--- src/rtl/addmul_arbiter.sv ---
// Two-port arbiter in front of a shared add/multiply unit.
// One request is served at a time: add in 1 cycle, multiply in 3 shift-add steps.
module addmul_arbiter #(
    parameter int ROUND_ROBIN = 1
) (
    input  logic       clk,
    input  logic       rst,
    input  logic       req0_valid,
    input  logic       req1_valid,
    output logic       req0_ready,
    output logic       req1_ready,
    input  logic       req0_op,
    input  logic       req1_op,
    input  logic [2:0] req0_a,
    input  logic [2:0] req0_b,
    input  logic [2:0] req1_a,
    input  logic [2:0] req1_b,
    output logic       rsp_valid,
    input  logic       rsp_ready,
    output logic       rsp_id,
    output logic [5:0] rsp_data,
    output logic       busy
);

    typedef enum logic [1:0] {
        IDLE = 2'd0,
        ADD  = 2'd1,
        MUL  = 2'd2,
        RESP = 2'd3
    } state_t;

    state_t     state;
    logic       last_grant;
    logic       op_reg;
    logic       id_reg;
    logic [2:0] a_reg;
    logic [2:0] b_reg;
    logic [5:0] acc;
    logic [1:0] step;

    logic       grant0;
    logic       grant1;
    logic       idle_ok;
    logic       accept;
    logic       sel_op;
    logic [2:0] sel_a;
    logic [2:0] sel_b;
    logic       step_bit;
    logic [5:0] partial;
    logic [5:0] add_x;
    logic [5:0] add_y;
    logic [5:0] add_out;

    // last_grant == 1 means port 1 was served most recently, so port 0 wins a tie.
    always_comb begin
        grant1 = 1'b0;
        if (ROUND_ROBIN != 0)
            grant1 = req1_valid && (!req0_valid || !last_grant);
        else
            grant1 = req1_valid && !req0_valid;
        grant0 = req0_valid && !grant1;
    end

    // Ready is gated by rst so nothing looks accepted while reset is held.
    assign idle_ok    = !rst && (state == IDLE);
    assign req0_ready = idle_ok && grant0;
    assign req1_ready = idle_ok && grant1;
    assign accept     = req0_ready || req1_ready;

    assign sel_op = grant1 ? req1_op : req0_op;
    assign sel_a  = grant1 ? req1_a  : req0_a;
    assign sel_b  = grant1 ? req1_b  : req0_b;

    always_comb begin
        case (step)
            2'd0:    step_bit = b_reg[0];
            2'd1:    step_bit = b_reg[1];
            default: step_bit = b_reg[2];
        endcase
        partial = step_bit ? ({3'b000, a_reg} << step) : 6'd0;
    end

    // Single adder shared by both operations: a+b for add, acc+partial for multiply.
    always_comb begin
        add_x   = op_reg ? {3'b000, a_reg} : acc;
        add_y   = op_reg ? {3'b000, b_reg} : partial;
        add_out = add_x + add_y;
    end

    always_ff @(posedge clk or posedge rst) begin
        if (rst) begin
            state      <= IDLE;
            rsp_valid  <= 1'b0;
            busy       <= 1'b0;
            rsp_data   <= 6'd0;
            rsp_id     <= 1'b0;
            acc        <= 6'd0;
            step       <= 2'd0;
            last_grant <= 1'b1;
            op_reg     <= 1'b0;
            id_reg     <= 1'b0;
            a_reg      <= 3'd0;
            b_reg      <= 3'd0;
        end else begin
            case (state)
                IDLE: begin
                    if (accept) begin
                        op_reg     <= sel_op;
                        a_reg      <= sel_a;
                        b_reg      <= sel_b;
                        id_reg     <= grant1;
                        last_grant <= grant1;
                        acc        <= 6'd0;
                        step       <= 2'd0;
                        busy       <= 1'b1;
                        state      <= sel_op ? ADD : MUL;
                    end
                end
                ADD: begin
                    rsp_data  <= add_out;
                    rsp_id    <= id_reg;
                    rsp_valid <= 1'b1;
                    state     <= RESP;
                end
                MUL: begin
                    acc <= add_out;
                    if (step == 2'd2) begin
                        rsp_data  <= add_out;
                        rsp_id    <= id_reg;
                        rsp_valid <= 1'b1;
                        state     <= RESP;
                    end else begin
                        step <= step + 2'd1;
                    end
                end
                RESP: begin
                    if (rsp_ready) begin
                        rsp_valid <= 1'b0;
                        busy      <= 1'b0;
                        state     <= IDLE;
                    end
                end
                default: begin
                    state <= IDLE;
                end
            endcase
        end
    end

endmodule

--- config.mk ---
export PLATFORM = asap7
export DESIGN_NAME = addmul_arbiter
export DESIGN_NICKNAME = d
export VERILOG_FILES = /design/src/rtl/addmul_arbiter.sv
export SDC_FILE = /design/constraint.sdc
export NUM_CORES = 1
export LEC_CHECK = 0
export BUFFER_PORTS_ARGS = -buffer_cell BUFx2_ASAP7_75t_R
export CORE_ASPECT_RATIO = 0.5
export CORE_MARGIN = 1
export CORE_UTILIZATION = 25
export CORNER = TC
export DETAILED_ROUTE_END_ITERATION = 10
export HOLD_SLACK_MARGIN = 12.0
export PLACE_DENSITY = 0.42
export SLEW_MARGIN = 5
export SYNTH_ARGS = -nofsm -noshare
export SYNTH_HDL_FRONTEND = slang
export SYNTH_SLANG_ARGS = --single-unit
--- constraint.sdc ---
# times in ps, capacitances in fF
create_clock -name clk -period 467 [get_ports clk]
set_input_delay 23.35 -clock clk [delete_from_list [all_inputs] [get_ports clk]]
set_output_delay 23.35 -clock clk [all_outputs]
set_load 2 [all_outputs]
==> results_dict.tcl, run 1 <==
set metrics [dict create \
    outcome "completed" \
    arrival_ps 423 \
    post-dp-hpwl_um 425 \
    worst_pin_slew_ps 109 \
    drc 0 \
    grt_overflow 0 \
    synth_seq_area_share 0.393 \
    wl_um 551 \
    grt_pass1_vias 1843 \
    path_class "register to register" \
    setup_violations 0 \
    track_usage 0.0454 \
    viasPerCell 5.98 \
    layout.nets 291 \
    synth_cell_types 31 \
    rows 26 \
    synthCells 198 \
    tns_ps 0 \
    synth_area_um2 27.0 \
    placedCellCount 300 \
    coreArea_um2 103 \
    htree_levels 1 \
    hold_buffers 17 \
    dr.pass1.iters 2 \
    vias 1918 \
    cts_tree "done" \
    avgRoutedWirePerCell_um 1.72 \
    cpPeakStageDelay_ps 106 \
    fmax_mhz 2620 \
    critPathSlowestCell "DFFASRHQNx1" \
    final_cell_mix "BUFx2, DFFASRHQNx1, TIEHIx1" \
    cts_made_buffers 3 \
    placed_area_um2 31.1 \
    final-instance-count-excl-fill 321 \
    clk_pin_slew_worst_paths_ps 31 \
    cts_setup_buffers 0 \
    p_per_area_nw_per_um2 15300 \
    power_leakage_nw 22.7 \
    cp_cell_sequence "INVx1 > AO211x2 > OA22x2 > MAJx2 > MAJx3 > FAx1 > XOR2x2 > AO21x1" \
    async_reset_ff_frac 1.00 \
    initial_core_util 0.263 \
    antennaDiodeCount 0 \
    finalClockSkew_ps 3.95 \
    utilization 0.318 \
    required_ps 508 \
    syn2layout_area_growth_pct 21.1 \
    synth_seq_cells 28 \
    ir_drop_mv 2.85 \
    period_minus_slack_ps 382 \
    finalHoldViolations 0 \
    synth_area_per_cell_um2 0.136 \
    rr_endpoint "rsp_data[4]" \
    grt_first_pass_wirelength_um 905 \
    die_x_um 16.7 \
    path_max_fanout 12 \
    ff2ff_path_depth 8 \
    clk_latency_ps 57 \
    synthFlopType "DFFASRHQNx1" \
    antenna_left 0 \
    crit_path_start_kind "register" \
    cts_root_buffer "BUFx4" \
    fp.dieH_um 9.35 \
    cts_max_path_buffers 2 \
    fill_cells 513 \
    cts_resized 0 \
    yosys_warnings 1 \
    fin_area_um2 32.7 \
    drv_cap 0 \
    cts_sinks 28 \
    timing.final.crit_share 0.818 \
    hp-class "input pin to asynchronous set/reset pin" \
    grt_max_degree 29 \
    reg_top3 "acc (6), rsp_data (6)" \
    ios 30 \
    rsz0062_at_grt "no" \
    max_slew_margin 0.658 \
    port_buffers 29 \
    drive_gt1_frac 0.387 \
    gp_congestion 0.526 \
    slew_viol_final 0 \
    r2r_setup_slack_ps 85 \
    reg2reg_from "step[0]" \
    layout_commonest_cell "BUFx2" \
    initialDrtViolationCount 37 \
    critPathCaptureType "register" \
    die-area_um2 156 \
]
[cell families after synthesis]
logic type / Yosys count / synth area share
fa+ha+maj: 5 / 0.0302
compound gates: 66 / 0.266
simple gates: 58 / 0.200
other cells: 1 / 0.00162
flops: 28 / 0.393
buf+inv: 35 / 0.0794
xor+xnor: 5 / 0.0297
[final cells by class]
class	count	area (um2)	area share
clock buffer	3	0.306	0.00936
clock inverter	1	0.0729	0.00223
inverter	26	1.15	0.0352
multi-input combinational	134	14.2	0.434
sequential	28	10.6	0.325
tap	52	1.52	0.0464
tie	28	1.22	0.0374
timing repair buffer	49	3.62	0.111
[through the flow]
| step | total power (W) | setup WS [ps] | hold WS (ps) |
|---|---|---|---|
| 6_report | 0.000500 | 84.9 | 13.9 |
| 5_1_grt | 0.000524 | 71.1 | 13.6 |
| 4_1_cts | 0.000505 | 87.9 | 13.6 |
| 3_5_place_dp | 0.000467 | 93.8 | 56.7 |
| 3_3_place_gp | 0.000465 | 96.7 | 57.9 |
| 2_1_floorplan | 0.000434 | 140 | 41.4 |
[per-layer routing]
layer  track usage  vias to the layer above  wire length [um]
M1               -                      766                 -
M2           0.113                     1084               268
M3          0.0789                       54               235
M4          0.0185                       14                31
M5          0.0121                        0                16
M6               0                        0                 0
M7               0                        -                 0
[worst max-delay path: cells and delay by family (launching register included)]
family / cells / cell delay [ps]
fa+ha+maj: 3 / 82
xor+xnor: 1 / 40
compound gates: 3 / 87
flops: 1 / 106
buf+inv: 1 / 49
[worst max path at each step]
stage | start | end | slack [ps] | cells past startpoint
2_1_floorplan | step[0] | rsp_data[4] | 140 | 9
3_3_place_gp | step[0] | rsp_data[4] | 97 | 8
3_5_place_dp | step[0] | rsp_data[4] | 94 | 8
4_1_cts | step[0] | rsp_data[4] | 88 | 8
5_1_grt | step[0] | acc[4] | 71 | 8
6_report | step[0] | rsp_data[4] | 85 | 8
[where the power goes]
group	leakage (nW)	internal (W)	switching [W]
clock network	0.435	0.0000127	0.0000232
registers	4.95	0.000119	0.0000412
logic	17.3	0.000155	0.000149
[cell usage after synthesis (all sizes together), types with 6 or more instances]
library cell   n  area (um2)
AND2          12        1.17
AO21          28        2.46
AOI21          7       0.816
BUF            9       0.991
DFFASRHQN     28        10.6
INV           26        1.15
NAND2         17        1.55
NOR2          11       0.962
OA21          10        1.02
OA211          8       0.933
OR2            6       0.525
OR3            7       0.612
Power figures use the tool's default switching activity.
==> run 2: changes to the inputs <==
--- a/config.mk
+++ b/config.mk
@@ -12,7 +12,7 @@
 export CORNER = TC
 export DETAILED_ROUTE_END_ITERATION = 10
 export HOLD_SLACK_MARGIN = 12.0
-export PLACE_DENSITY = 0.42
+export PLACE_DENSITY = 0.44
 export SLEW_MARGIN = 5
 export SYNTH_ARGS = -nofsm -noshare
 export SYNTH_HDL_FRONTEND = slang
==> constraint.sdc (replaced) <==
# times in ps, capacitances in fF
create_clock -name clk -period 336 [get_ports clk]
set_input_delay 16.8 -clock clk [delete_from_list [all_inputs] [get_ports clk]]
set_output_delay 16.8 -clock clk [all_outputs]
set_load 2 [all_outputs]
==> results_dict.tcl, run 2 (synthesis results as in run 1) <==
set metrics [dict create \
    required_ps 377 \
    grt_pass1_vias 2019 \
    antenna_left 0 \
    vias 2048 \
    fp.dieH_um 9.35 \
    cts_sinks 28 \
    finalClockSkew_ps 4.99 \
    layout.nets 325 \
    rsz0062_at_grt "yes" \
    power_leakage_nw 26.6 \
    slew_viol_final 0 \
    clk_pin_slew_worst_paths_ps 31 \
    ir_drop_mv 5.57 \
    fmax_mhz 3030 \
    rows 26 \
    m4_usage 0.0152 \
    worst_pin_slew_ps 90.1 \
    drv_cap 0 \
    avgRoutedWirePerCell_um 1.57 \
    critPathSlowestCell "DFFASRHQNx1" \
    tns_ps 0 \
    cts_root_buffer "BUFx4" \
    coreArea_um2 103 \
    cp_cell_sequence "BUFx6f > NAND2x2 > OR3x1 > AO21x2 > MAJx2 > MAJx3 > FAx1 > XOR2x2 > AO21x1" \
    drive_gt1_frac 0.459 \
    drc 0 \
    setup_violations 0 \
    cts_made_buffers 3 \
    dr.pass1.iters 3 \
    finalPower_w 0.000766 \
    initialDrtViolationCount 75 \
    syn2layout_area_growth_pct 31.9 \
    gp_congestion 0.539 \
    final_cell_mix "BUFx2, DFFASRHQNx1, TIEHIx1" \
    cpPeakStageDelay_ps 77 \
    track_usage 0.0452 \
    grt_overflow 0 \
    initial_core_util 0.263 \
    ios 30 \
    critPathTopFamily "adder cells" \
    grt.m2_usage 0.104 \
    grt_first_pass_wirelength_um 921 \
    arrival_ps 372 \
    timing.final.crit_share 0.983 \
    post-dp-hpwl_um 429 \
    die_x_um 16.7 \
    viasPerCell 5.77 \
    wl_um 559 \
    critPathCaptureType "register" \
    p_per_area_nw_per_um2 21500 \
    path_max_fanout 5 \
    gr-usage-m3 0.0893 \
    clk_latency_ps 57 \
    cts_tree "done" \
    layout_commonest_cell "BUFx2" \
    max_slew_margin 0.718 \
    cts_max_path_buffers 2 \
    die-area_um2 156 \
    finalHoldViolations 0 \
    hp-class "input pin to register" \
    grt_busiest_layer "M2" \
    reg_top3 "acc (6), rsp_data (6)" \
    fin_area_um2 35.6 \
    placed_area_um2 32.1 \
    crit_path_start_kind "register" \
    period_minus_slack_ps 330 \
    path_class "register to register" \
    antennaDiodeCount 0 \
    grt_max_degree 29 \
    htree_levels 1 \
    outcome "completed" \
    critPathBufInv 1 \
    port_buffers 29 \
]
run 2: cell count changes in the layout (fill, tap and decap cells not counted):
cell / delta
AO21x1: -1
AO21x2: +1
BUFx2: +14
BUFx6f: +2
BUFx3: +18
run 2: per-layer routing:
layer | wire, um | vias to the layer above | part of all wire
M7 | 0 | - | 0
M6 | 0 | 0 | 0
M5 | 14 | 0 | 0.025
M4 | 34 | 13 | 0.061
M3 | 264 | 62 | 0.47
M2 | 246 | 1139 | 0.44
M1 | - | 834 | -
run 2: stage by stage:
stage	cells	hold WS, ps	utilization	worst slack [ps]
after floorplan	225	34.8	-	9.39
after global placement	311	53.6	0.313	5.73
after detailed placement	311	53.8	0.313	-0.217
after CTS	350	15.4	0.342	0.713
after global routing	355	17.0	0.347	-5.97
final	355	16.1	0.347	5.84
run 2: what timing repair did:
| item | in CTS | in global routing |
|---|---|---|
| pin swaps | 2 | 4 |
| hold buffers | 31 | 0 |
| endpoints found under the setup margin | 4 | 6 |
| hold endpoints to repair | 41 | 0 |
| resized for setup | 0 | 1 |
| setup buffers | 4 | 5 |
run 2: power by group:
part | switching, W | internal, W | leakage [nW]
clock network | 0.0000310 | 0.0000176 | 0.435
logic | 0.000241 | 0.000272 | 21.2
registers | 0.0000391 | 0.000165 | 4.95
total | 0.000311 | 0.000455 | 26.6
run 2: worst min-delay path, delay by kind of cell:
family	cells	cell delay [ps]
buf+inv	1	18
compound gates	2	54
run 2: path summary, 6_finish.rpt:
kind,cells past startpoint,end,from,slack (ps)
max,9,acc[4],step[0],6
min reg2reg,1,acc[0],acc[0],56
min in group asynchronous,5,rsp_id,rst,24
max reg2reg,9,acc[4],step[0],6
min,3,op_reg,req1_valid,16
max in group asynchronous,5,last_grant,rst,264
run 2: final cells by class:
cell class | count | area [um2]
fill | 518 | 67.1
multi-input combinational | 134 | 14.2
sequential | 28 | 10.6
timing repair buffer | 83 | 6.50
tap | 52 | 1.52
tie | 28 | 1.22
inverter | 26 | 1.15
clock buffer | 3 | 0.306
clock inverter | 1 | 0.0729
==> run 3: changes to the inputs <==
==> constraint.sdc (replaced) <==
# times in ps, capacitances in fF
create_clock -name clk -period 336 [get_ports clk]
set_input_delay 33.6 -clock clk [delete_from_list [all_inputs] [get_ports clk]]
set_output_delay 33.6 -clock clk [all_outputs]
set_load 2 [all_outputs]
==> results_dict.tcl, run 3 (synthesis results as in run 1) <==
set metrics [dict create \
    rr_endpoint "acc[4]" \
    htree_levels 1 \
    path_max_fanout 5 \
    wl_um 546 \
    cp-startpoint "step[0]" \
    ios 30 \
    final_cell_mix "BUFx2, DFFASRHQNx1, TIEHIx1" \
    crit_path_start_kind "register" \
    r2r_setup_slack_ps 6 \
    gp_congestion 0.539 \
    syn2layout_area_growth_pct 25.9 \
    coreArea_um2 103 \
    grt_overflow 0 \
    rsz0062_at_grt "yes" \
    path_class "register to register" \
    critPathCaptureType "register" \
    fp.dieH_um 9.35 \
    antennaDiodeCount 0 \
    drc 0 \
    wl_m2_um 246 \
    tns_ps 0 \
    slew_viol_final 0 \
    ff2ff_path_depth 9 \
    finalHoldViolations 0 \
    clk_latency_ps 57 \
    period_minus_slack_ps 330 \
    utilization 0.331 \
    grt_pass1_vias 1889 \
    seq_area_um2 10.6 \
    die_x_um 16.7 \
    layout.nets 303 \
    track_usage 0.0438 \
    required_ps 377 \
    fill_cells 502 \
    initial_core_util 0.263 \
    cts_root_buffer "BUFx4" \
    dr.pass1.iters 3 \
    placedCellCount 311 \
    worst_pin_slew_ps 90.9 \
    route.m4.wl_um 30 \
    die-area_um2 156 \
    setup_violations 0 \
    vias 1949 \
    initialDrtViolationCount 52 \
    max_slew_margin 0.716 \
    rows 26 \
    crit_end "acc[4]" \
    route.m3.wl_um 254 \
    grt_max_degree 29 \
    reg_top3 "acc (6), rsp_data (6)" \
    clk_pin_slew_worst_paths_ps 32 \
    final-instance-count-excl-fill 333 \
    cts_made_buffers 3 \
    cts_sinks 28 \
    ir_drop_mv 5.49 \
    drive_gt1_frac 0.416 \
    hp-class "input pin to register" \
    cts_tree "done" \
    p_per_area_nw_per_um2 22100 \
    viasPerCell 5.85 \
    layout_commonest_cell "BUFx2" \
    placed_area_um2 32.1 \
    arrival_ps 372 \
    fin_area_um2 34.0 \
    fmax_mhz 3030 \
    outcome "completed" \
    power_leakage_nw 24.7 \
    port_buffers 29 \
    post-dp-hpwl_um 429 \
    avgRoutedWirePerCell_um 1.64 \
    cts_max_path_buffers 2 \
    antenna_left 0 \
    drv_cap 0 \
    timing.final.crit_share 0.983 \
    finalClockSkew_ps 5.25 \
    multi_input_area_um2 14.2 \
    finalPower_w 0.000751 \
    reg2reg_from "step[0]" \
    hp-start "req1_a[2]" \
    grt_first_pass_wirelength_um 887 \
]
-- run 3: changes by cell type in the layout (fill, tap and decap cells not counted), sizes merged --
| cell | change |
|---|---|
| BUF | -22 |
-- run 3: layer usage --
metal  track usage  part of all wire
M2           0.104              0.45
M3          0.0831              0.47
M4          0.0150             0.055
M5          0.0108             0.026
M6               0                 0
M7               0                 0
-- run 3: cell type report --
type / instances / area share
Clock buffer: 3 / 0.00901
Clock inverter: 1 / 0.00214
Inverter: 26 / 0.0339
Multi-Input combinational cell: 134 / 0.418
Sequential cell: 28 / 0.312
Tap cell: 52 / 0.0446
Tie cell: 28 / 0.0360
Timing Repair Buffer: 61 / 0.144
-- run 3: how the worst min path moves through the flow --
stage,endpoint,slack (ps),depth (start not counted)
after floorplan,rsp_valid,52,2
final,a_reg[2],13,4
after detailed placement,acc[0],57,1
after global routing,a_reg[2],13,4
after global placement,acc[0],58,1
after CTS,b_reg[1],12,4
-- run 3: stage by stage --
step	worst slack [ps]	hold WS, ps
after floorplan	9.39	51.6
after global placement	5.73	58.0
after detailed placement	-0.217	57.2
after CTS	0.713	12.2
after global routing	-6.16	12.6
final	5.79	12.7
-- run 3: timing repair --
| action | 4_1_cts | 5_1_grt |
|---|---|---|
| hold buffers | 9 | 0 |
| endpoints found under the hold margin | 29 | 0 |
| setup buffers | 4 | 5 |
| gates resized for setup | 0 | 1 |
| setup endpoints to repair | 4 | 6 |
| pin swaps | 2 | 4 |
-- run 3: worst max-delay path, stage by stage (launching register included) --
cell and delay (ps):
DFFASRHQNx1 78, BUFx6f 27, NAND2x2 10, OR3x1 33, AO21x2 27, MAJx2 26, MAJx3 36, FAx1 28
XOR2x2 30, AO21x1 19
-- run 3: power by group --
group / switching, W / internal [W] / total, W
clock network: 0.0000312 / 0.0000176 / 0.0000488
logic: 0.000237 / 0.000261 / 0.000498
registers: 0.0000390 / 0.000165 / 0.000204
